The PDK used here is ASAP7 with modified .lib files: the timing, capacitance and power values were changed, while the .lef, .gds and wire RC files are unchanged. All results below are for the modified .lib, and differ from what the original PDK gives.

--- config.mk ---
export PLATFORM = asap7
export DESIGN_NAME = dec_stage
export DESIGN_NICKNAME = d
export VERILOG_FILES = /design/src/rtl/dec_stage.sv
export SDC_FILE = /design/constraint.sdc
export NUM_CORES = 1
export LEC_CHECK = 0
export ABC_AREA = 1
export BUFFER_PORTS_ARGS = -buffer_cell BUFx4_ASAP7_75t_R
export CORE_UTILIZATION = 55
export CORNER = WC
export CTS_CLUSTER_SIZE = 30
export DETAILED_ROUTE_END_ITERATION = 6
export PLACE_DENSITY = 0.78
export SYNTH_ARGS = -nofsm -noshare
export SYNTH_HDL_FRONTEND = slang
export SYNTH_SLANG_ARGS = --single-unit
export WC_NLDM_LIB_FILES = /design/modified/asap7sc7p5t_AO_RVT_SS_nldm_211120.lib /design/modified/asap7sc7p5t_INVBUF_RVT_SS_nldm_220122.lib /design/modified/asap7sc7p5t_OA_RVT_SS_nldm_211120.lib /design/modified/asap7sc7p5t_SIMPLE_RVT_SS_nldm_211120.lib /design/modified/asap7sc7p5t_SEQ_RVT_SS_nldm_220123.lib
--- constraint.sdc ---
# times in ps, capacitances in fF
create_clock -name clk -period 460 [get_ports clk]
set_input_delay 69 -clock clk [delete_from_list [all_inputs] [get_ports clk]]
set_output_delay 69 -clock clk [all_outputs]
set_load 3 [all_outputs]
--- src/rtl/dec_stage.sv ---
// dec_stage: RV32I decode stage with a 2-entry output FIFO.
//
// Decodes a fetch bundle of WIDTH lanes into per-lane register addresses,
// sign-extended immediates, unit enables and ALU/extra opcodes. Decoded
// bundles are registered into a 2-entry FIFO (output register + skid entry).
// Nothing is forwarded combinationally from the input to the outputs.
//
// Ports
//   clk, rst_n         clock (rising edge), asynchronous active-low reset
//   flush              drop all buffered bundles and the incoming bundle
//   in_valid/in_ready  fetch handshake; in_ready is registered (occupancy < 2)
//   in_pc              lane-0 PC of the incoming bundle
//   in_mask            per-lane instruction present
//   in_inst            WIDTH x 32 raw instructions (lane k at [32k +: 32])
//   out_valid/out_ready  decoded-bundle handshake
//   out_pc             lane-0 PC of the head bundle
//   out_lane_valid     per-lane decoded instruction valid
//   out_illegal        per-lane illegal-instruction flag
//   out_rs1/rs2/rd     WIDTH x 5 register addresses
//   out_imm            WIDTH x 32 immediates
//   out_en             WIDTH x 9 enables {rs1,rs2,imm,pc,alu,agu,bru,lsu,rd}
//   out_alu_opc        WIDTH x 4 ALU opcode
//   out_extra_opc      WIDTH x 4 BRU/LSU opcode
//   dec_count          saturating count of delivered legal instructions
module dec_stage #(
    parameter int unsigned WIDTH = 2,
    parameter int unsigned EN_M  = 0,
    parameter int unsigned CNT_W = 32
) (
    input  logic                 clk,
    input  logic                 rst_n,
    input  logic                 flush,
    input  logic                 in_valid,
    output logic                 in_ready,
    input  logic [31:0]          in_pc,
    input  logic [WIDTH-1:0]     in_mask,
    input  logic [WIDTH*32-1:0]  in_inst,
    output logic                 out_valid,
    input  logic                 out_ready,
    output logic [31:0]          out_pc,
    output logic [WIDTH-1:0]     out_lane_valid,
    output logic [WIDTH-1:0]     out_illegal,
    output logic [WIDTH*5-1:0]   out_rs1,
    output logic [WIDTH*5-1:0]   out_rs2,
    output logic [WIDTH*5-1:0]   out_rd,
    output logic [WIDTH*32-1:0]  out_imm,
    output logic [WIDTH*9-1:0]   out_en,
    output logic [WIDTH*4-1:0]   out_alu_opc,
    output logic [WIDTH*4-1:0]   out_extra_opc,
    output logic [CNT_W-1:0]     dec_count
);

    // Enable packet bit positions
    localparam int unsigned EN_RS1 = 8;
    localparam int unsigned EN_RS2 = 7;
    localparam int unsigned EN_IMM = 6;
    localparam int unsigned EN_PC  = 5;
    localparam int unsigned EN_ALU = 4;
    localparam int unsigned EN_AGU = 3;
    localparam int unsigned EN_BRU = 2;
    localparam int unsigned EN_LSU = 1;
    localparam int unsigned EN_RD  = 0;

    typedef struct packed {
        logic        illegal;
        logic [4:0]  rs1;
        logic [4:0]  rs2;
        logic [4:0]  rd;
        logic [31:0] imm;
        logic [8:0]  en;
        logic [3:0]  alu_opc;
        logic [3:0]  extra_opc;
    } lane_t;

    // Control part of a bundle: reset
    typedef struct packed {
        logic [WIDTH-1:0] lane_valid;
        logic [WIDTH-1:0] illegal;
    } ctl_t;

    // Data part of a bundle: not reset
    typedef struct packed {
        logic [31:0]         pc;
        logic [WIDTH*5-1:0]  rs1;
        logic [WIDTH*5-1:0]  rs2;
        logic [WIDTH*5-1:0]  rd;
        logic [WIDTH*32-1:0] imm;
        logic [WIDTH*9-1:0]  en;
        logic [WIDTH*4-1:0]  alu_opc;
        logic [WIDTH*4-1:0]  extra_opc;
    } dat_t;

    typedef enum logic [1:0] {
        OCC_EMPTY = 2'd0,
        OCC_ONE   = 2'd1,
        OCC_FULL  = 2'd2
    } occ_e;

    function automatic lane_t decode(input logic [31:0] i);
        lane_t      d;
        logic [6:0] f7;
        logic [2:0] f3;
        f7 = i[31:25];
        f3 = i[14:12];
        d = '0;
        d.rs1 = i[19:15];
        d.rs2 = i[24:20];
        d.rd  = i[11:7];
        case (i[6:0])
            7'b0110111: begin // LUI
                d.imm = {i[31:12], 12'b0};
                d.en[EN_IMM] = 1'b1; d.en[EN_ALU] = 1'b1; d.en[EN_RD] = 1'b1;
            end
            7'b0010111: begin // AUIPC
                d.imm = {i[31:12], 12'b0};
                d.en[EN_IMM] = 1'b1; d.en[EN_PC] = 1'b1;
                d.en[EN_ALU] = 1'b1; d.en[EN_RD] = 1'b1;
            end
            7'b1101111: begin // JAL
                d.imm = {{11{i[31]}}, i[31], i[19:12], i[20], i[30:21], 1'b0};
                d.en[EN_IMM] = 1'b1; d.en[EN_PC] = 1'b1;
                d.en[EN_BRU] = 1'b1; d.en[EN_RD] = 1'b1;
                d.extra_opc = 4'b1000;
            end
            7'b1100111: begin // JALR
                d.imm = {{20{i[31]}}, i[31:20]};
                d.en[EN_RS1] = 1'b1; d.en[EN_IMM] = 1'b1;
                d.en[EN_BRU] = 1'b1; d.en[EN_RD] = 1'b1;
                d.extra_opc = 4'b1001;
                d.illegal = (f3 != 3'b000);
            end
            7'b1100011: begin // BRANCH: ALU does the compare (SLT / SLTU)
                d.imm = {{19{i[31]}}, i[31], i[7], i[30:25], i[11:8], 1'b0};
                d.en[EN_RS1] = 1'b1; d.en[EN_RS2] = 1'b1; d.en[EN_IMM] = 1'b1;
                d.en[EN_PC]  = 1'b1; d.en[EN_ALU] = 1'b1; d.en[EN_BRU] = 1'b1;
                d.alu_opc   = {3'b001, f3[1]};
                d.extra_opc = {1'b0, f3};
                d.illegal = (f3 == 3'b010) || (f3 == 3'b011);
            end
            7'b0000011: begin // LOAD
                d.imm = {{20{i[31]}}, i[31:20]};
                d.en[EN_RS1] = 1'b1; d.en[EN_IMM] = 1'b1; d.en[EN_AGU] = 1'b1;
                d.en[EN_LSU] = 1'b1; d.en[EN_RD]  = 1'b1;
                d.extra_opc = {1'b0, f3};
                d.illegal = (f3 == 3'b011) || (f3 == 3'b110) || (f3 == 3'b111);
            end
            7'b0100011: begin // STORE
                d.imm = {{20{i[31]}}, i[31:25], i[11:7]};
                d.en[EN_RS1] = 1'b1; d.en[EN_RS2] = 1'b1; d.en[EN_IMM] = 1'b1;
                d.en[EN_AGU] = 1'b1; d.en[EN_LSU] = 1'b1;
                d.extra_opc = {1'b1, f3};
                d.illegal = (f3 >= 3'b011);
            end
            7'b0010011: begin // OP-IMM
                d.imm = {{20{i[31]}}, i[31:20]};
                d.en[EN_RS1] = 1'b1; d.en[EN_IMM] = 1'b1;
                d.en[EN_ALU] = 1'b1; d.en[EN_RD]  = 1'b1;
                d.alu_opc = {(f3 == 3'b101) ? f7[5] : 1'b0, f3};
                if (f3 == 3'b001)
                    d.illegal = (f7 != 7'b0000000);
                else if (f3 == 3'b101)
                    d.illegal = (f7 != 7'b0000000) && (f7 != 7'b0100000);
            end
            7'b0110011: begin // OP
                d.en[EN_RS1] = 1'b1; d.en[EN_RS2] = 1'b1;
                d.en[EN_ALU] = 1'b1; d.en[EN_RD]  = 1'b1;
                if (f7 == 7'b0000000) begin
                    d.alu_opc = {1'b0, f3};
                end else if (f7 == 7'b0100000) begin
                    d.alu_opc = {1'b1, f3};
                    d.illegal = (f3 != 3'b000) && (f3 != 3'b101);
                end else if ((f7 == 7'b0000001) && (EN_M != 0)) begin
                    d.alu_opc = {1'b1, f3};
                end else begin
                    d.illegal = 1'b1;
                end
            end
            7'b0001111, 7'b1110011: begin // MISC-MEM / SYSTEM: legal, no units
            end
            default: d.illegal = 1'b1;
        endcase
        if (d.illegal) d.en = '0;
        return d;
    endfunction

    // Incoming bundle decode
    ctl_t  in_ctl;
    dat_t  in_dat;
    lane_t lane;
    logic  killed;
    logic  present;

    always_comb begin
        in_ctl  = '0;
        in_dat  = '0;
        lane    = '0;
        killed  = 1'b0;
        present = 1'b0;
        in_dat.pc = in_pc;
        for (int unsigned k = 0; k < WIDTH; k++) begin
            lane    = decode(in_inst[k*32 +: 32]);
            present = in_mask[k] && !killed;
            in_ctl.lane_valid[k] = present;
            in_ctl.illegal[k]    = present && lane.illegal;
            // Everything after the first illegal lane is squashed
            if (present && lane.illegal) killed = 1'b1;
            in_dat.rs1[k*5 +: 5]        = lane.rs1;
            in_dat.rs2[k*5 +: 5]        = lane.rs2;
            in_dat.rd[k*5 +: 5]         = lane.rd;
            in_dat.imm[k*32 +: 32]      = lane.imm;
            in_dat.en[k*9 +: 9]         = present ? lane.en : 9'b0;
            in_dat.alu_opc[k*4 +: 4]    = lane.alu_opc;
            in_dat.extra_opc[k*4 +: 4]  = lane.extra_opc;
        end
    end

    // FIFO state
    occ_e occ_q, occ_d;
    ctl_t head_ctl_q, head_ctl_d, skid_ctl_q, skid_ctl_d;
    dat_t head_dat_q, head_dat_d, skid_dat_q, skid_dat_d;
    logic in_ready_q, in_ready_d;
    logic [CNT_W-1:0] cnt_q, cnt_d;
    logic accept, pop;
    logic [2:0] pop_cnt;
    logic [CNT_W:0] cnt_sum;

    always_comb begin
        accept     = in_valid && in_ready_q && !flush;
        pop        = (occ_q != OCC_EMPTY) && out_ready;
        occ_d      = occ_q;
        head_ctl_d = head_ctl_q;
        head_dat_d = head_dat_q;
        skid_ctl_d = skid_ctl_q;
        skid_dat_d = skid_dat_q;
        if (flush) begin
            occ_d = OCC_EMPTY;
        end else begin
            case (occ_q)
                OCC_EMPTY: if (accept) begin
                    head_ctl_d = in_ctl;
                    head_dat_d = in_dat;
                    occ_d      = OCC_ONE;
                end
                OCC_ONE: begin
                    if (accept && pop) begin
                        head_ctl_d = in_ctl;
                        head_dat_d = in_dat;
                    end else if (accept) begin
                        skid_ctl_d = in_ctl;
                        skid_dat_d = in_dat;
                        occ_d      = OCC_FULL;
                    end else if (pop) begin
                        occ_d = OCC_EMPTY;
                    end
                end
                OCC_FULL: if (pop) begin
                    head_ctl_d = skid_ctl_q;
                    head_dat_d = skid_dat_q;
                    occ_d      = OCC_ONE;
                end
                default: occ_d = OCC_EMPTY;
            endcase
        end
        in_ready_d = (occ_d != OCC_FULL);
    end

    // Delivered-instruction counter, counts pops even in a flush cycle
    always_comb begin
        pop_cnt = '0;
        for (int unsigned k = 0; k < WIDTH; k++)
            pop_cnt = pop_cnt + 3'(head_ctl_q.lane_valid[k] & ~head_ctl_q.illegal[k]);
        cnt_sum = {1'b0, cnt_q} + (CNT_W+1)'(pop_cnt);
        cnt_d   = cnt_q;
        if (pop) cnt_d = cnt_sum[CNT_W] ? '1 : cnt_sum[CNT_W-1:0];
    end

    always_ff @(posedge clk or negedge rst_n) begin
        if (!rst_n) begin
            occ_q      <= OCC_EMPTY;
            head_ctl_q <= '0;
            skid_ctl_q <= '0;
            in_ready_q <= 1'b0;
            cnt_q      <= '0;
        end else begin
            occ_q      <= occ_d;
            head_ctl_q <= head_ctl_d;
            skid_ctl_q <= skid_ctl_d;
            in_ready_q <= in_ready_d;
            cnt_q      <= cnt_d;
        end
    end

    always_ff @(posedge clk) begin
        head_dat_q <= head_dat_d;
        skid_dat_q <= skid_dat_d;
    end

    assign in_ready       = in_ready_q;
    assign out_valid      = (occ_q != OCC_EMPTY);
    assign out_lane_valid = head_ctl_q.lane_valid & {WIDTH{out_valid}};
    assign out_illegal    = head_ctl_q.illegal & {WIDTH{out_valid}};
    assign out_pc         = head_dat_q.pc;
    assign out_rs1        = head_dat_q.rs1;
    assign out_rs2        = head_dat_q.rs2;
    assign out_rd         = head_dat_q.rd;
    assign out_imm        = head_dat_q.imm;
    assign out_en         = head_dat_q.en;
    assign out_alu_opc    = head_dat_q.alu_opc;
    assign out_extra_opc  = head_dat_q.extra_opc;
    assign dec_count      = cnt_q;

endmodule

--- asap7_excerpts/config.mk ---
# From asap7/config.mk (excerpt)
# The design's config.mk overrides what is set with ?=.
export DONT_USE_CELLS          = *x1p*_ASAP7* *xp*_ASAP7*
export DONT_USE_CELLS          += SDF* ICG*
export IO_PLACER_H             ?= M4
export IO_PLACER_V             ?= M5
export MIN_ROUTING_LAYER       ?= M2
export MIN_CLK_ROUTING_LAYER   ?= M4
export MAX_ROUTING_LAYER       ?= M7
--- asap7_excerpts/tech.lef ---
# From asap7/lef/asap7_tech_1x_201209.lef (excerpt)
LAYER M1
  TYPE ROUTING ;
  DIRECTION VERTICAL ;
  PITCH 0.036 ;
  WIDTH 0.018 ;
END M1
LAYER M2
  TYPE ROUTING ;
  DIRECTION HORIZONTAL ;
  WIDTH 0.018 ;
  PITCH 0.045 0.036 ;
END M2
LAYER M3
  TYPE ROUTING ;
  DIRECTION VERTICAL ;
  PITCH 0.036 ;
  WIDTH 0.018 ;
END M3
LAYER M4
  TYPE ROUTING ;
  DIRECTION HORIZONTAL ;
  PITCH 0.048 ;
  WIDTH 0.024 ;
END M4
LAYER M5
  TYPE ROUTING ;
  DIRECTION VERTICAL ;
  PITCH 0.048 ;
  WIDTH 0.024 ;
END M5
LAYER M6
  TYPE ROUTING ;
  DIRECTION HORIZONTAL ;
  PITCH 0.064 ;
  WIDTH 0.032 ;
END M6
LAYER M7
  TYPE ROUTING ;
  DIRECTION VERTICAL ;
  PITCH 0.064 ;
  WIDTH 0.032 ;
  TYPE ROUTING ;
  DIRECTION VERTICAL ;
END M7
# From asap7/lef/asap7sc7p5t_28_R_1x_220121a.lef (excerpt)
SITE asap7sc7p5t
  CLASS CORE ;
  SIZE 0.054 BY 0.270 ;
END asap7sc7p5t
--- asap7_excerpts/setRC.tcl ---
# From asap7/setRC.tcl (excerpt)
# Resistance in kohm and capacitance in fF, per um of wire. Final timing uses extracted values instead.
set_layer_rc -layer M2 -resistance 4.62311E-02 -capacitance 1.84542E-01
set_layer_rc -layer M3 -resistance 3.63251E-02 -capacitance 1.53955E-01
set_layer_rc -layer M4 -resistance 2.03083E-02 -capacitance 1.89434E-01
set_layer_rc -layer M5 -resistance 1.93005E-02 -capacitance 1.71593E-01
set_layer_rc -layer M6 -resistance 1.18619E-02 -capacitance 1.76146E-01
set_layer_rc -layer M7 -resistance 1.25311E-02 -capacitance 1.47030E-01
set_wire_rc -signal -resistance 3.23151E-02 -capacitance 1.73323E-01
set_wire_rc -clock -resistance 5.13971E-02 -capacitance 1.44549E-01
--- asap7_excerpts/modified/cells.lib ---
/* modified .lib (not the original values) */
/* Excerpt of the modified library that the flow read. Cells: for some kinds of gate, the type with
   the most instances after synthesis of the first run. Some cells of the worst setup path after
   layout of the first run are included. Some of that path's arcs have their delay table, with only
   the index points near the path's slews and loads. Where several tables fit an arc's edges, the
   slowest sets its delay; tables that set no delay on this path are left out. Further tables are
   examples, with their first few index points only. Units and nominal conditions, the same in each
   file, are given once. Other cells, attributes and tables are omitted. */
/* /design/modified/asap7sc7p5t_AO_RVT_SS_nldm_211120.lib (modified) */
library (asap7sc7p5t_AO_RVT_SS_nldm_211120) {
  delay_model : table_lookup;
  capacitive_load_unit (1,ff);
  leakage_power_unit : "1pW";
  time_unit : "1ps";
  voltage_unit : "1V";
  input_threshold_pct_fall : 50;
  input_threshold_pct_rise : 50;
  nom_voltage : 0.63;
  output_threshold_pct_fall : 50;
  output_threshold_pct_rise : 50;
  slew_lower_threshold_pct_fall : 10;
  slew_lower_threshold_pct_rise : 10;
  slew_upper_threshold_pct_fall : 90;
  slew_upper_threshold_pct_rise : 90;
  lu_table_template (delay_template_7x7_x1) {
    variable_1 : input_net_transition;
    variable_2 : total_output_net_capacitance;
  }
  cell (AO21x1_ASAP7_75t_R) {
    area : 0.08748;
    leakage_power () {
      value : 1962.55;
    }
    pin (Y) {
      direction : output;
      function : "(A1 * A2) + (B)";
      timing () {
        related_pin : "B";
        timing_sense : positive_unate;
        timing_type : combinational;
        when : "(!A1 * A2)";
        cell_fall (delay_template_7x7_x1) {
          index_1 ("10, 20, 40, 80");
          index_2 ("0.72, 1.44, 2.88");
          values ( \
            "31.2542, 35.691, 43.3073", \
            "33.5047, 37.9524, 45.5689", \
            "38.0231, 42.4732, 50.1139", \
            "44.5442, 49.3168, 57.2827" \
          );
        }
      }
    }
    pin (A1) {
      direction : input;
      capacitance : 0.41675;
    }
    pin (A2) {
      direction : input;
      capacitance : 0.427884;
    }
    pin (B) {
      direction : input;
      capacitance : 0.428604;
    }
  }
}
/* /design/modified/asap7sc7p5t_INVBUF_RVT_SS_nldm_220122.lib (modified) */
library (asap7sc7p5t_INVBUF_RVT_SS_nldm_211120) {
  lu_table_template (delay_template_7x7_x1) {
    variable_1 : input_net_transition;
    variable_2 : total_output_net_capacitance;
  }
  cell (BUFx2_ASAP7_75t_R) {
    area : 0.0729;
    leakage_power () {
      value : 1603.02;
    }
    pin (Y) {
      direction : output;
      function : "A";
    }
    pin (A) {
      direction : input;
      capacitance : 0.38494;
    }
  }
  cell (BUFx6f_ASAP7_75t_R) {
    area : 0.1458;
    pin (Y) {
      direction : output;
      function : "A";
      timing () {
        related_pin : "A";
        timing_sense : positive_unate;
        timing_type : combinational;
        cell_rise (delay_template_7x7_x1) {
          index_1 ("5, 10, 20, 40");
          index_2 ("23.04, 46.08, 92.16");
          values ( \
            "28.4383, 44.6414, 76.9158", \
            "29.694, 45.9183, 78.184", \
            "31.9886, 48.2332, 80.5292", \
            "36.3124, 52.5407, 84.8321" \
          );
        }
      }
    }
    pin (A) {
      direction : input;
      capacitance : 0.850622;
    }
  }
  cell (INVx1_ASAP7_75t_R) {
    area : 0.04374;
    leakage_power () {
      value : 643.514;
    }
    pin (Y) {
      direction : output;
      function : "!A";
      timing () {
        related_pin : "A";
        timing_sense : negative_unate;
        timing_type : combinational;
        cell_fall (delay_template_7x7_x1) {
          index_1 ("10, 20, 40");
          index_2 ("0.72, 1.44");
          values ( \
            "8.7335, 11.7233", \
            "11.5895, 15.019", \
            "15.6277, 20.4741" \
          );
        }
      }
    }
    pin (A) {
      direction : input;
      capacitance : 0.405136;
    }
  }
}
/* /design/modified/asap7sc7p5t_OA_RVT_SS_nldm_211120.lib (modified) */
library (asap7sc7p5t_OA_RVT_SS_nldm_211120) {
  lu_table_template (delay_template_7x7_x1) {
    variable_1 : input_net_transition;
    variable_2 : total_output_net_capacitance;
  }
  power_lut_template (power_template_7x7_x1) {
    variable_1 : input_transition_time;
    variable_2 : total_output_net_capacitance;
  }
  cell (OA21x2_ASAP7_75t_R) {
    area : 0.10206;
    leakage_power () {
      value : 2495.68;
    }
    pin (Y) {
      direction : output;
      function : "(A1 * B) + (A2 * B)";
      timing () {
        related_pin : "B";
        timing_sense : positive_unate;
        timing_type : combinational;
        when : "(A1 * !A2)";
        cell_fall (delay_template_7x7_x1) {
          index_1 ("5, 10, 20");
          index_2 ("1.44, 2.88");
          values ( \
            "13.4712, 15.895", \
            "14.3872, 16.8099", \
            "16.4054, 18.8306" \
          );
        }
      }
      internal_power () {
        related_pin : "B";
        when : "(!A1 * A2)";
        rise_power (power_template_7x7_x1) {
          index_1 ("5, 10");
          index_2 ("1.44, 2.88");
          values ( \
            "0.165185, 0.172441", \
            "0.162874, 0.169874" \
          );
        }
      }
    }
    pin (A1) {
      direction : input;
      capacitance : 0.364234;
    }
    pin (A2) {
      direction : input;
      capacitance : 0.385476;
    }
    pin (B) {
      direction : input;
      capacitance : 0.377442;
    }
  }
}
/* /design/modified/asap7sc7p5t_SIMPLE_RVT_SS_nldm_211120.lib (modified) */
library (asap7sc7p5t_SIMPLE_RVT_SS_nldm_211120) {
  lu_table_template (delay_template_7x7_x1) {
    variable_1 : input_net_transition;
    variable_2 : total_output_net_capacitance;
  }
  power_lut_template (power_template_7x7_x1) {
    variable_1 : input_transition_time;
    variable_2 : total_output_net_capacitance;
  }
  cell (AND2x2_ASAP7_75t_R) {
    area : 0.08748;
    leakage_power () {
      value : 2168.12;
    }
    pin (Y) {
      direction : output;
      function : "(A * B)";
      timing () {
        related_pin : "A";
        timing_sense : positive_unate;
        timing_type : combinational;
        cell_rise (delay_template_7x7_x1) {
          index_1 ("5, 10");
          index_2 ("1.44, 2.88, 5.76");
          values ( \
            "27.1983, 32.6519, 42.2573", \
            "28.5689, 34.0198, 43.6319" \
          );
        }
      }
    }
    pin (A) {
      direction : input;
      capacitance : 0.326672;
    }
    pin (B) {
      direction : input;
      capacitance : 0.357983;
    }
  }
  cell (FAx1_ASAP7_75t_R) {
    area : 0.20412;
    leakage_power () {
      value : 3937.48;
    }
    pin (CON) {
      direction : output;
      function : "(!A * !B) + (!A * !CI) + (!B * !CI)";
      timing () {
        related_pin : "A";
        timing_sense : negative_unate;
        timing_type : combinational;
        cell_rise (delay_template_7x7_x1) {
          index_1 ("5, 10, 20");
          index_2 ("0.72, 1.44");
          values ( \
            "17.9949, 23.7517", \
            "19.0461, 24.8205", \
            "20.9028, 26.6977" \
          );
        }
      }
    }
    pin (SN) {
      direction : output;
      function : "(A * B * !CI) + (A * !B * CI) + (!A * B * CI) + (!A * !B * !CI)";
    }
    pin (A) {
      direction : input;
      capacitance : 1.51328;
    }
    pin (B) {
      direction : input;
      capacitance : 1.65579;
    }
    pin (CI) {
      direction : input;
      capacitance : 1.25649;
    }
  }
  cell (NAND2x1_ASAP7_75t_R) {
    area : 0.08748;
    leakage_power () {
      value : 917.91;
    }
    pin (Y) {
      direction : output;
      function : "(!A) + (!B)";
      timing () {
        related_pin : "B";
        timing_sense : negative_unate;
        timing_type : combinational;
        cell_rise (delay_template_7x7_x1) {
          index_1 ("20, 40, 80");
          index_2 ("0.72, 1.44");
          values ( \
            "10.1778, 12.9454", \
            "13.4012, 17.0449", \
            "17.8484, 22.8011" \
          );
        }
      }
      internal_power () {
        related_pin : "B";
        rise_power (power_template_7x7_x1) {
          index_1 ("5, 10, 20");
          index_2 ("0.72, 1.44, 2.88");
          values ( \
            "0.193543, 0.199596, 0.204", \
            "0.185594, 0.193174, 0.198424", \
            "0.179421, 0.18351, 0.191164" \
          );
        }
      }
    }
    pin (A) {
      direction : input;
      capacitance : 0.795413;
    }
    pin (B) {
      direction : input;
      capacitance : 0.795022;
    }
  }
  cell (NOR2x1_ASAP7_75t_R) {
    area : 0.08748;
    leakage_power () {
      value : 2042.32;
    }
    pin (Y) {
      direction : output;
      function : "(!A * !B)";
    }
    pin (A) {
      direction : input;
      capacitance : 0.846185;
    }
    pin (B) {
      direction : input;
      capacitance : 0.860089;
    }
  }
  cell (NOR2x2_ASAP7_75t_R) {
    area : 0.1458;
    pin (Y) {
      direction : output;
      function : "(!A * !B)";
      timing () {
        related_pin : "A";
        timing_sense : negative_unate;
        timing_type : combinational;
        cell_rise (delay_template_7x7_x1) {
          index_1 ("10, 20");
          index_2 ("2.88, 5.76, 11.52");
          values ( \
            "10.263, 14.9861, 24.363", \
            "11.6929, 16.4339, 25.815" \
          );
        }
      }
    }
    pin (A) {
      direction : input;
      capacitance : 1.62912;
    }
    pin (B) {
      direction : input;
      capacitance : 1.7345;
    }
  }
  cell (OR3x1_ASAP7_75t_R) {
    area : 0.08748;
    leakage_power () {
      value : 1394.02;
    }
    pin (Y) {
      direction : output;
      function : "(A) + (B) + (C)";
      timing () {
        related_pin : "A";
        timing_sense : positive_unate;
        timing_type : combinational;
        cell_fall (delay_template_7x7_x1) {
          index_1 ("5, 10, 20");
          index_2 ("1.44, 2.88");
          values ( \
            "29.3022, 35.085", \
            "29.785, 35.5666", \
            "31.2011, 36.9741" \
          );
        }
      }
    }
    pin (A) {
      direction : input;
      capacitance : 0.362458;
    }
    pin (B) {
      direction : input;
      capacitance : 0.337196;
    }
    pin (C) {
      direction : input;
      capacitance : 0.33754;
    }
  }
  cell (TIEHIx1_ASAP7_75t_R) {
    area : 0.04374;
    leakage_power () {
      value : 1.2978;
    }
    pin (H) {
      direction : output;
      function : "1";
    }
  }
  cell (XOR2x2_ASAP7_75t_R) {
    area : 0.16038;
    leakage_power () {
      value : 4575.23;
    }
    pin (Y) {
      direction : output;
      function : "(A * !B) + (!A * B)";
      timing () {
        related_pin : "A";
        timing_sense : positive_unate;
        timing_type : combinational;
        when : "!B";
        cell_rise (delay_template_7x7_x1) {
          index_1 ("5, 10, 20");
          index_2 ("1.44, 2.88");
          values ( \
            "17.8181, 21.1115", \
            "18.6038, 21.8902", \
            "19.9572, 23.2435" \
          );
        }
      }
    }
    pin (A) {
      direction : input;
      capacitance : 0.754057;
    }
    pin (B) {
      direction : input;
      capacitance : 0.802029;
    }
  }
}
/* /design/modified/asap7sc7p5t_SEQ_RVT_SS_nldm_220123.lib (modified) */
library (asap7sc7p5t_SEQ_RVT_SS_nldm_220123) {
  lu_table_template (delay_template_7x7) {
    variable_1 : input_net_transition;
    variable_2 : total_output_net_capacitance;
  }
  power_lut_template (passive_power_template_7x1) {
    variable_1 : input_transition_time;
  }
  cell (DFFASRHQNx1_ASAP7_75t_R) {
    area : 0.37908;
    pin (QN) {
      direction : output;
      function : "IQN";
      timing () {
        related_pin : "CLK";
        timing_sense : non_unate;
        timing_type : rising_edge;
        cell_rise (delay_template_7x7) {
          index_1 ("10, 20");
          index_2 ("2.88, 5.76");
          values ( \
            "83.0568, 101.8", \
            "86.1882, 104.932" \
          );
        }
      }
    }
    pin (CLK) {
      direction : input;
      capacitance : 0.325487;
    }
    pin (D) {
      direction : input;
      capacitance : 0.395858;
    }
    pin (RESETN) {
      direction : input;
      capacitance : 0.528019;
    }
    pin (SETN) {
      direction : input;
      capacitance : 0.769807;
    }
    ff (IQN,IQNN) {
      clear : "!SETN";
      clocked_on : "CLK";
      next_state : "!D";
      preset : "!RESETN";
    }
  }
  cell (DFFHQNx1_ASAP7_75t_R) {
    area : 0.2916;
    leakage_power () {
      value : 3588.99;
    }
    pin (QN) {
      direction : output;
      function : "IQN";
    }
    pin (CLK) {
      direction : input;
      capacitance : 0.334978;
      internal_power () {
        when : "(!D * !QN)";
        fall_power (passive_power_template_7x1) {
          index_1 ("5, 10, 20");
          values ( \
            "0.370068, 0.368343, 0.364984" \
          );
        }
      }
    }
    pin (D) {
      direction : input;
      capacitance : 0.393545;
    }
    ff (IQN,IQNN) {
      clocked_on : "CLK";
      next_state : "!D";
    }
  }
}
(results with the modified .lib)
# Cells and area after synthesis of the first run, for the excerpt's cell types
# cell count area_um2
set synth_cells_by_type {}
lappend synth_cells_by_type {INVx1 353 15.440}
lappend synth_cells_by_type {NAND2x1 328 28.693}
lappend synth_cells_by_type {DFFHQNx1 316 92.146}
lappend synth_cells_by_type {BUFx2 288 20.995}
lappend synth_cells_by_type {NOR2x1 232 20.295}
lappend synth_cells_by_type {OA21x2 214 21.841}
lappend synth_cells_by_type {AO21x1 195 17.059}
lappend synth_cells_by_type {DFFASRHQNx1 43 16.300}
lappend synth_cells_by_type {AND2x2 40 3.499}
lappend synth_cells_by_type {OR3x1 22 1.925}
lappend synth_cells_by_type {BUFx6f 14 2.041}
lappend synth_cells_by_type {XOR2x2 7 1.123}
lappend synth_cells_by_type {NOR2x2 4 0.583}
lappend synth_cells_by_type {FAx1 1 0.204}
lappend synth_cells_by_type {TIEHIx1 1 0.044}
lappend synth_cells_by_type {{types not in the excerpt (23)} 431 52.794}
lappend synth_cells_by_type {total 2489 294.983}

# Slew, load and delay along the final worst setup path of the first run
# With extracted wires. A load is pins plus wire; the timer also models wire resistance, so a delay can differ from the table's value at that load.
dict set report layout_path_start {
  path_type {register to register}
  launch_clk_at_ps 81.5
}
# cell arc edge_in_out input_wire_delay_ps input_transition_ps fanout output_load_fF cell_delay_ps t_out_ps
set layout_arcs {}
lappend layout_arcs {DFFASRHQNx1 CLK->QN rise->rise 0.0 14.5 5 5.19 99.3 180.8}
lappend layout_arcs {NAND2x2 B->Y rise->fall 0.3 80.8 6 6.08 24.0 205.1}
lappend layout_arcs {NAND2x1 B->Y fall->rise 0.3 28.9 1 0.58 11.0 216.4}
lappend layout_arcs {INVx1 A->Y rise->fall 0.1 11.1 2 0.92 9.9 226.3}
lappend layout_arcs {OR3x1 A->Y fall->fall 0.1 10.9 1 1.73 31.0 257.4}
lappend layout_arcs {NOR2x2 A->Y fall->rise 0.1 18.8 2 4.02 13.3 270.8}
lappend layout_arcs {BUFx6f A->Y rise->rise 0.2 18.9 110 79.52 42.2 313.2}
lappend layout_arcs {OAI21x1 B->Y rise->fall 88.2 294.1 1 0.59 24.9 426.3}
lappend layout_arcs {AO21x1 B->Y fall->fall 0.0 30.4 1 0.50 34.5 460.8}
lappend layout_arcs {OA21x2 B->Y fall->fall 0.0 12.8 1 0.45 13.3 474.2}
dict set report layout_capture {
  arrival_ps 474.2
  required_ps 529.5
  path_slack_ps 55.3
}

(results with the modified .lib)
==> metrics.yaml, run 1 <==
run_status:
  status: "complete, no violations"
power:
  clkPwrFrac_pct: 28.5
  internal_power_mw: 1.483
  worst_ir_drop_vdd_mv: 2.563
  power_frac_comb_pct: 28.1
  leakage_nw: 4268
  power_density_nw_per_um2: 6327
  switching_share_pct: 25.70
  pwr-share-seq_pct: 43.3
  switching_power_mw: 0.5147
synth:
  ys_seq_area_share_pct: 36.76
  synth-seq-cells: 359
  synth_comb_area_leader: "simple AND/OR/NAND/NOR gates"
  synth_compound_area_share_pct: 23.04
  syn_area_per_cell_um2: 0.1185
  netlist_instances: 2489
  synthXorXnorAreaFrac_pct: 0.3806
  synth_top_area_share_pct: 31.24
  synthArstFlopShare_pct: 11.98
  yosys.area_share.simple_pct: 24.17
  yosysMostFrequentCell: "INVx1"
  yosys-top-cells-area: "DFFHQNx1, NAND2x1, OA21x2"
  synth_top_cell_by_area: "DFFHQNx1"
  synth_cell_type_count: 38
  synthTopCellsByCount: "INVx1, NAND2x1, DFFHQNx1, BUFx2, NOR2x1"
  syn_area_um2: 295.0
  yosys_warnings: 1
  synth-adder-area-share_pct: 0.06920
  synth_ff_type: "DFFHQNx1"
detailed_routing:
  drc: 0
  via_per_inst: 7.164
  vias: 19330
  drt.antenna.violating_nets: 0
  first_pass_iters: 3
  wl_mm: 5.941
  m2Wirelength_mm: 2.331
  first_iter_violations: 506
  wl_m3_mm: 2.836
  wl_m4_um: 567
  wl_per_cell_um: 2.202
timing:
  timing.final.ws_setup_ps: 55.29
  slew_violations: 0
  grt_setup_unrepaired: "no"
  tightest_slew_ps: 296.3
  setup_tns_ps: 0
  max_freq_mhz: 2471
  fin_crit_ps: 404.7
  relSlewSlack_pct: 7.415
  clock_skew_ps: 10.92
  finalCritPeriodShare_pct: 87.98
  setup_violations: 0
  hold_viol_final: 0
placed_design:
  dpl.hpwl_mm: 4.353
  dp.cells: 2653
  pre_cts_ws_ps: 103.8
  numPortBuffers: 300
  place.gp.congestion: 0.5805
global_route:
  grt_pass1_wl_mm: 9.302
  grt_pass1_vias: 18200
  grt_overflow: 0
  grt_max_degree: 111
  grt_usage_pct: 11.03
worst_setup_path:
  endpoint_kind: "register"
  crit_fanout: 110
  critPathKind: "register to register"
  required_ps: 529
  r2r-start: "occ_q[1]"
  cp_data_arrival_time_ps: 474
  crit_path_start: "occ_q[1]"
  worst_setup_path_start_kind: "register"
floorplan:
  num_io_pins: 301
  core_um2: 530.4
  die_area_um2: 632.9
  die_h_um: 25.16
  die_x_um: 25.16
  start_util_pct: 55.61
  rows: 85
final_layout:
  final_cells: 2698
  nNetsFinal: 2614
  diodes: 0
  area_delta_synth_final_pct: 7.290
  drive_gt1_share_pct: 26.82
cts:
  cts_buffers: 25
  clk_pin_slew_ps: 15
  htreeDepth: 1
  cts.sinks: 359
  clock_path_buffers: 3
  cts_hold_buf: 0
  cts_tree: "built"
  clock-root-buffer: "BUFx8"
  clock_latency_ps: 81
  cts_resized: 0
  cts_setup_buffers: 0
hold_path:
  min_path_type: "input port to asynchronous set/reset pin"
flow_run:
  maxCapViolCount: 0
## flip-flops by register name, summed over array words and instances, names as in the netlist, 2 cells and up
signal,cells
out_rs1,10
out_rs2,10
head_ctl_q,4
dec_count,32
occ_q,2
out_extra_opc,8
skid_ctl_q,4
out_pc,32
out_alu_opc,8
skid_dat_q,158
out_rd,10
out_imm,64
out_en,16
## metal layers
layer / share of wire [%] / global-route usage (%) / vias to the layer above
M6: 0 / 0 / 0
M5: 3.5 / 2.610 / 0
M2: 39 / 25.90 / 10500
M3: 48 / 22.03 / 1028
M1: - / - / 7596
M7: 0 / 0 / -
M4: 9.5 / 3.208 / 204
## power by group through the flow
stage	Clock [mW]	Combinational, mW	Sequential (mW)
after floorplan	0	0.546	0.864
after global placement	0	0.558	0.874
after detailed placement	0	0.563	0.877
after CTS	0.578	0.566	0.868
after global routing	0.600	0.587	0.875
final	0.572	0.564	0.867
## worst paths after layout
| check | end | slack, ps | cells past startpoint |
|---|---|---|---|
| max | out_imm[4] | 55 | 9 |
| min | dec_count[11] | 2 | 1 |
| max reg2reg | out_imm[4] | 55 | 9 |
| min reg2reg | out_imm[48] | 54 | 1 |
| max in group asynchronous | dec_count[16] | 431 | 1 |
| min in group clk | skid_dat_q[119] | 11 | 2 |
## final cells by class
cell class	instances	area (µm²)
fillers	2762	213.9
multi-input cells	1391	140.6
flip-flops and latches	359	108.4
repair buffers	324	33.53
inverters	366	16.33
clock buffers	34	9.302
well taps	170	4.957
tie cells	43	1.881
clock inverters	11	1.443
## placed cells by master (no fill, tap or decap), drive strengths merged, types with 4 or more instances in the layout
master and instances:
OA31 11, DFFASRHQN 43, AND2 42, DFFHQN 316, BUF 358, AOI21 10
OA21 214, NAND3 22, OR4 5, OAI21 134, INV 375, NAND2 337
NOR3 39, XOR2 7, NOR2 236, OAI22 62, TIEHI 43, OR2 4
AND3 38, AND4 5, OR3 22, AO21 195
## through the flow
stage | util (%) | power, mW | hold WS [ps] | instance area [µm²]
after global routing | 59.67 | 2.062 | 0.2053 | 316.5
after floorplan | - | 1.410 | 45.27 | 296.8
after CTS | 59.67 | 2.012 | 0.8621 | 316.5
after global placement | 57.64 | 1.431 | 54.09 | 305.7
final | 59.67 | 2.002 | 2.410 | 316.5
after detailed placement | 57.64 | 1.439 | 53.85 | 305.7
## worst max-delay path, cell delays in order (launching register included)
cell and delay [ps]:
DFFASRHQNx1 99, NAND2x2 24, NAND2x1 11, INVx1 10, OR3x1 31, NOR2x2 13, BUFx6f 42, OAI21x1 25
AO21x1 35, OA21x2 13
## logic make-up after synthesis
logic type	Yosys count
flip-flops	359
AND/OR/NAND/NOR	751
XOR/XNOR	7
AO/OA/AOI/OAI	632
buffers and inverters	738
other	1
adder cells (fa/ha/maj)	1
Power figures use the tool's default switching activity.
==> inputs of run 2 (changes only) <==
--- a/config.mk
+++ b/config.mk
@@ -11,7 +11,8 @@
 export CORNER = WC
 export CTS_CLUSTER_SIZE = 30
 export DETAILED_ROUTE_END_ITERATION = 6
-export PLACE_DENSITY = 0.78
+export GPL_TIMING_DRIVEN = 0
+export PLACE_DENSITY_LB_ADDON = 0.2
 export SYNTH_ARGS = -nofsm -noshare
 export SYNTH_HDL_FRONTEND = slang
 export SYNTH_SLANG_ARGS = --single-unit
(results with the modified .lib)
==> run 2 against run 1 <==
Effect of this change: maximum frequency grew 14%; highest routed layer unchanged; critical endpoint is now dec_count[28]; register-to-register slack better by 49 ps; sequential power about the same.
==> metrics.yaml, run 2 (synthesized netlist as in run 1, its figures left out) <==
cts:
  cts_tree: "built"
  htreeDepth: 1
  cts_resized: 0
  clock_path_buffers: 3
  cts_buffers: 25
  cts.sinks: 359
  cts_setup_buffers: 0
  clock-root-buffer: "BUFx8"
  cts_hold_buf: 0
  clk_pin_slew_ps: 13
  clock_latency_ps: 81
global_route:
  grtUsagem2_pct: 30.53
  grt_max_degree: 44
  use_m3_pct: 27.51
  grt_util_m4_pct: 3.651
  grt_pass1_vias: 19770
  top_usage_layer: "M2"
  grt_usage_pct: 13.26
  grt_pass1_wl_mm: 10.74
  grt_overflow: 0
timing:
  slew_violations: 0
  fin_crit_ps: 356.1
  setup_violations: 0
  holdWs_ps: 16.87
  relSlewSlack_pct: 58.23
  setup_tns_ps: 0
  tightest_slew_ps: 133.7
  finalCritPeriodShare_pct: 77.41
  grt_setup_unrepaired: "no"
  hold_viol_final: 0
  clock_skew_ps: 8.452
  max_freq_mhz: 2808
flow_run:
  maxCapViolCount: 0
power:
  worst_ir_drop_vdd_mv: 2.600
  switching_power_mw: 0.5478
  power_frac_comb_pct: 32.6
  switching_share_pct: 25.43
  leakage_nw: 4676
  pwr-share-seq_pct: 40.1
  clkPwrFrac_pct: 27.3
  power_density_nw_per_um2: 6293
  internal_power_mw: 1.602
detailed_routing:
  vias: 21340
  via_per_inst: 7.016
  drc: 0
  first_iter_violations: 290
  m2Wirelength_mm: 2.654
  drt.antenna.violating_nets: 0
  wl_m4_um: 791
  wl_per_cell_um: 2.344
  first_pass_iters: 4
  wl_mm: 7.129
  wl_m3_mm: 3.448
final_layout:
  drive_gt1_share_pct: 35.56
  final_common_cell: "INVx1"
  layout_common_cells: "INVx1, NAND2x1, DFFHQNx1, BUFx4, BUFx2"
  top_register: "skid_dat_q"
  multi_input_area_um2: 140.6
  largest_reg_flops: 158
  diodes: 0
  seqCellArea_um2: 108.4
  fill_cells: 2782
  area_delta_synth_final_pct: 16.07
  nNetsFinal: 2957
worst_setup_path:
  cp_data_arrival_time_ps: 407
  endpoint_kind: "register"
  crit_fanout: 6
  r2r-start: "head_ctl_q[3]"
  critPathKind: "register to register"
  r2r_cells: 14
  required_ps: 510
  r2r_slack_ps: 104
  worst_r2r_endpoint: "dec_count[28]"
  worst_setup_path_start_kind: "register"
floorplan:
  core_um2: 530.4
  die_area_um2: 632.9
  start_util_pct: 55.61
  die_x_um: 25.16
  rows: 85
  num_io_pins: 301
  die_h_um: 25.16
placed_design:
  place.gp.congestion: 0.6154
  numPortBuffers: 294
  dpl.hpwl_mm: 5.627
hold_path:
  min_path_type: "input port to asynchronous set/reset pin"
run_status:
  status: "complete, no violations"
run 2: cell count changes in the layout (fill, tap and decap cells not counted), moves of 2 or more:
cell and delta:
BUFx2 +291, BUFx3 +48, BUFx4 -6, BUFx4f +10, INVx3 +2, INVx4 -2, INVx6 +2
run 2: cell type report:
cell class,count,area share [%]
Multi-Input combinational cell,1391,41.06
Sequential cell,359,31.67
Timing Repair Buffer,295,8.785
Buffer,372,8.662
Inverter,366,4.744
Clock buffer,35,2.811
Tap cell,170,1.448
Tie cell,43,0.5493
Clock inverter,10,0.2640
run 2: layer usage:
| layer | up-vias | part of all wire (%) |
|---|---|---|
| M4 | 217 | 11 |
| M7 | - | 0 |
| M1 | 8282 | - |
| M5 | 0 | 3.3 |
| M2 | 11470 | 37 |
| M6 | 0 | 0 |
| M3 | 1362 | 48 |
run 2: critical path, cell delays in order, from the launching register on:
cell and delay, ps:
DFFASRHQNx1 78, INVx1 28, NAND2x1 13, FAx1 18, INVx1 21, NOR2x1 9
NAND2x1 8, NOR2x1 13, INVx1 19, NOR2x1 14, INVx1 22, NOR2x1 15
NAND2x1 18, OR3x1 40, NAND3x1 12
run 2: stage by stage:
step / utilization (%) / instances / area [µm²] / setup slack (ps) / total power [mW]
floorplan: - / 2531 / 296.8 / 139.1 / 1.410
global placement: 62.55 / 2995 / 331.8 / 103.5 / 1.564
detailed placement: 62.55 / 2995 / 331.8 / 101.9 / 1.574
CTS: 64.54 / 3040 / 342.3 / 97.01 / 2.157
global route: 64.55 / 3041 / 342.4 / 81.61 / 2.215
finish: 64.55 / 3041 / 342.4 / 103.9 / 2.154
run 2: how the worst max path moves through the flow:
stage	from	to	depth (start not counted)	slack, ps
after floorplan	head_ctl_q[3]	dec_count[28]	14	139
after global placement	head_ctl_q[3]	dec_count[28]	14	103
after detailed placement	head_ctl_q[3]	dec_count[28]	14	102
after CTS	head_ctl_q[3]	dec_count[28]	14	97
after global routing	head_ctl_q[3]	dec_count[28]	14	82
final	head_ctl_q[3]	dec_count[28]	14	104
run 2: power groups by stage:
stage          combinational [mW]  sequential, mW  clock [mW]
2_1_floorplan               0.546           0.864           0
3_3_place_gp                0.693           0.870           0
3_5_place_dp                0.701           0.874           0
5_1_grt                     0.733           0.872       0.611
4_1_cts                     0.705           0.864       0.587
6_report                    0.703           0.864       0.587
==> inputs of run 3 (changes only) <==
--- a/config.mk
+++ b/config.mk
@@ -5,7 +5,7 @@
 export SDC_FILE = /design/constraint.sdc
 export NUM_CORES = 1
 export LEC_CHECK = 0
-export ABC_AREA = 1
+export ABC_AREA = 0
 export BUFFER_PORTS_ARGS = -buffer_cell BUFx4_ASAP7_75t_R
 export CORE_UTILIZATION = 55
 export CORNER = WC
==> constraint.sdc (replaced) <==
# times in ps, capacitances in fF
create_clock -name clk -period 340 [get_ports clk]
set_input_delay 51 -clock clk [delete_from_list [all_inputs] [get_ports clk]]
set_output_delay 51 -clock clk [all_outputs]
set_load 3 [all_outputs]
(results with the modified .lib)
==> run 3 against run 2 <==
Effect of this change: the run now ends with setup timing unresolved; first-iteration DRC count increased by 80%; design area fell by 9.6%; critical path type unchanged; total power rose by 31%; critical endpoint is now dec_count[29].
==> metrics.yaml, run 3 <==
detailed_routing:
  first_pass_iters: 5
  vias: 19800
  drc: 0
  wl_per_cell_um: 2.463
  drt.antenna.violating_nets: 0
  first_iter_violations: 522
  via_per_inst: 7.437
  wl_mm: 6.560
power:
  leakage_nw: 4239
  power_frac_comb_pct: 32.1
  internal_power_mw: 2.086
  switching_share_pct: 25.79
  worst_ir_drop_vdd_mv: 6.487
  pwr-share-seq_pct: 42.3
  clkPwrFrac_pct: 25.5
  power_density_nw_per_um2: 9101
  switching_power_mw: 0.7265
synth:
  syn_area_per_cell_um2: 0.1231
  synth_top_area_share_pct: 35.27
  yosys_warnings: 1
  synthTopCellsByCount: "BUFx2, DFFHQNx1, INVx1, AO21x1, NAND2x1"
  synth_top_cell_by_area: "DFFHQNx1"
  synth_cell_type_count: 40
  yosys-top-cells-area: "DFFHQNx1, BUFx2, AO21x1"
  syn_area_um2: 261.3
  ys_seq_area_share_pct: 41.51
  synth_ff_type: "DFFHQNx1"
  yosysMostFrequentCell: "BUFx2"
  synth-seq-cells: 359
  synthArstFlopShare_pct: 11.98
  netlist_instances: 2123
final_layout:
  nNetsFinal: 2589
  drive_gt1_share_pct: 41.11
  layout_common_cells: "BUFx2, DFFHQNx1, BUFx4, INVx1, AO21x1"
  area_delta_synth_final_pct: 18.47
  top_register: "skid_dat_q"
  final_common_cell: "BUFx2"
  diodes: 0
  largest_reg_flops: 158
  final_util_pct: 65.85
  final_area_um2: 309.5
worst_setup_path:
  crit_fanout: 5
  endpoint_kind: "register"
  worst_setup_path_start_kind: "register"
  critPathKind: "register to register"
  cp_data_arrival_time_ps: 435
  required_ps: 388
cts:
  htreeDepth: 1
  cts_tree: "built"
  cts.sinks: 359
  clock-root-buffer: "BUFx8"
  clock_path_buffers: 3
  clk_pin_slew_ps: 14
  clock_latency_ps: 79
  cts_buffers: 24
placed_design:
  dpl.hpwl_mm: 5.052
  place.gp.congestion: 0.6059
  numPortBuffers: 292
  dpl_cell_area_um2: 298.3
global_route:
  grt_pass1_wl_mm: 9.853
  grt_overflow: 0
  grt_max_degree: 44
  grt_pass1_vias: 18040
  grt_usage_pct: 13.63
flow_run:
  maxCapViolCount: 0
floorplan:
  rows: 80
  die_h_um: 23.80
  start_util_pct: 55.58
  core_um2: 470.1
  num_io_pins: 301
  die_area_um2: 566.2
  die_x_um: 23.80
run_status:
  violations: "setup timing"
  status: "finished, violations left"
timing:
  max_freq_mhz: 2585
  fin_crit_ps: 386.8
  slew_violations: 0
  timing.final.ws_setup_ps: -46.78
  clock_skew_ps: 8.245
  setup_violations: 30
  finalCritPeriodShare_pct: 113.8
  hold_viol_final: 0
  setup_tns_ps: -845.5
  tightest_slew_ps: 105.8
  relSlewSlack_pct: 66.94
  grt_setup_unrepaired: "yes"
  holdWs_ps: 5.650
hold_path:
  min_path_type: "input port to register"
[run 3: path summary, 6_finish.rpt]
| check | slack (ps) | depth (start not counted) | to | start |
|---|---|---|---|---|
| setup reg to reg | -47 | 10 | dec_count[29] | head_ctl_q[3] |
| setup / recovery | -47 | 10 | dec_count[29] | head_ctl_q[3] |
| min in group asynchronous | 12 | 3 | head_ctl_q[1] | rst_n |
| hold / removal | 6 | 4 | occ_q[1] | flush |
| hold reg to reg | 54 | 1 | out_imm[58] | out_imm[58] |
| max in group asynchronous | 293 | 3 | dec_count[10] | rst_n |
[run 3: layout make-up]
type,instances,area [µm²]
Tap cell,160,4.666
Timing Repair Buffer,326,32.92
Tie cell,43,1.881
Multi-Input combinational cell,1129,113.9
Fill cell,2492,160.5
Buffer,355,27.15
Inverter,247,10.91
Clock inverter,8,0.9185
Clock buffer,36,8.719
Sequential cell,359,108.4
[run 3: what timing repair did]
action	in CTS	in global routing
endpoints found under the hold margin	43	10
gates cloned	1	1
pin swaps	42	28
setup buffers	22	10
setup endpoints to repair	320	239
resized for setup	26	26
hold buffers	1	1
[run 3: logic make-up after synthesis]
kind of cell,after synthesis,share of synthesized area (%)
AOI/OAI and AO/OA,593,24.41
and+or+nand+nor,519,17.92
adders and majority gates,1,0.07813
buffers and inverters,634,15.08
other,1,0.01674
xor gates and xnor gates,16,0.9821
DFF,359,41.51
[run 3: critical path: stages (launching register included)]
cell and delay [ps]:
DFFASRHQNx1 83, INVx2 21, NAND2x2 11, FAx1 17
INVx1 17, OR5x1 47, OR4x1 41, OR3x1 32
OR5x1 47, XNOR2x2 24, OR2x2 15
[run 3: power by group through the flow]
stage          Sequential [mW]  Clock, mW  Combinational [mW]
2_1_floorplan             1.19          0               0.676
3_3_place_gp              1.20          0               0.892
3_5_place_dp              1.21          0               0.900
4_1_cts                   1.19      0.723               0.903
5_1_grt                   1.20      0.752               0.944
6_report                  1.19      0.719               0.905
[run 3: through the flow]
stage	power (mW)	std cells	setup WS, ps
6_report	2.817	2663	-46.78
5_1_grt	2.900	2663	-51.51
4_1_cts	2.819	2664	-50.87
3_5_place_dp	2.106	2617	-82.30
3_3_place_gp	2.093	2617	-82.14
2_1_floorplan	1.866	2165	-35.35
[run 3: layer usage]
layer  vias up  wire length [µm]  global-route usage [%]
M1        7480                 -                       -
M2       10640              2371                   32.58
M3        1445              3075                   27.29
M4         236               831                   3.431
M5           0               280                   3.407
M6           0                 0                       0
M7           -                 0                       0
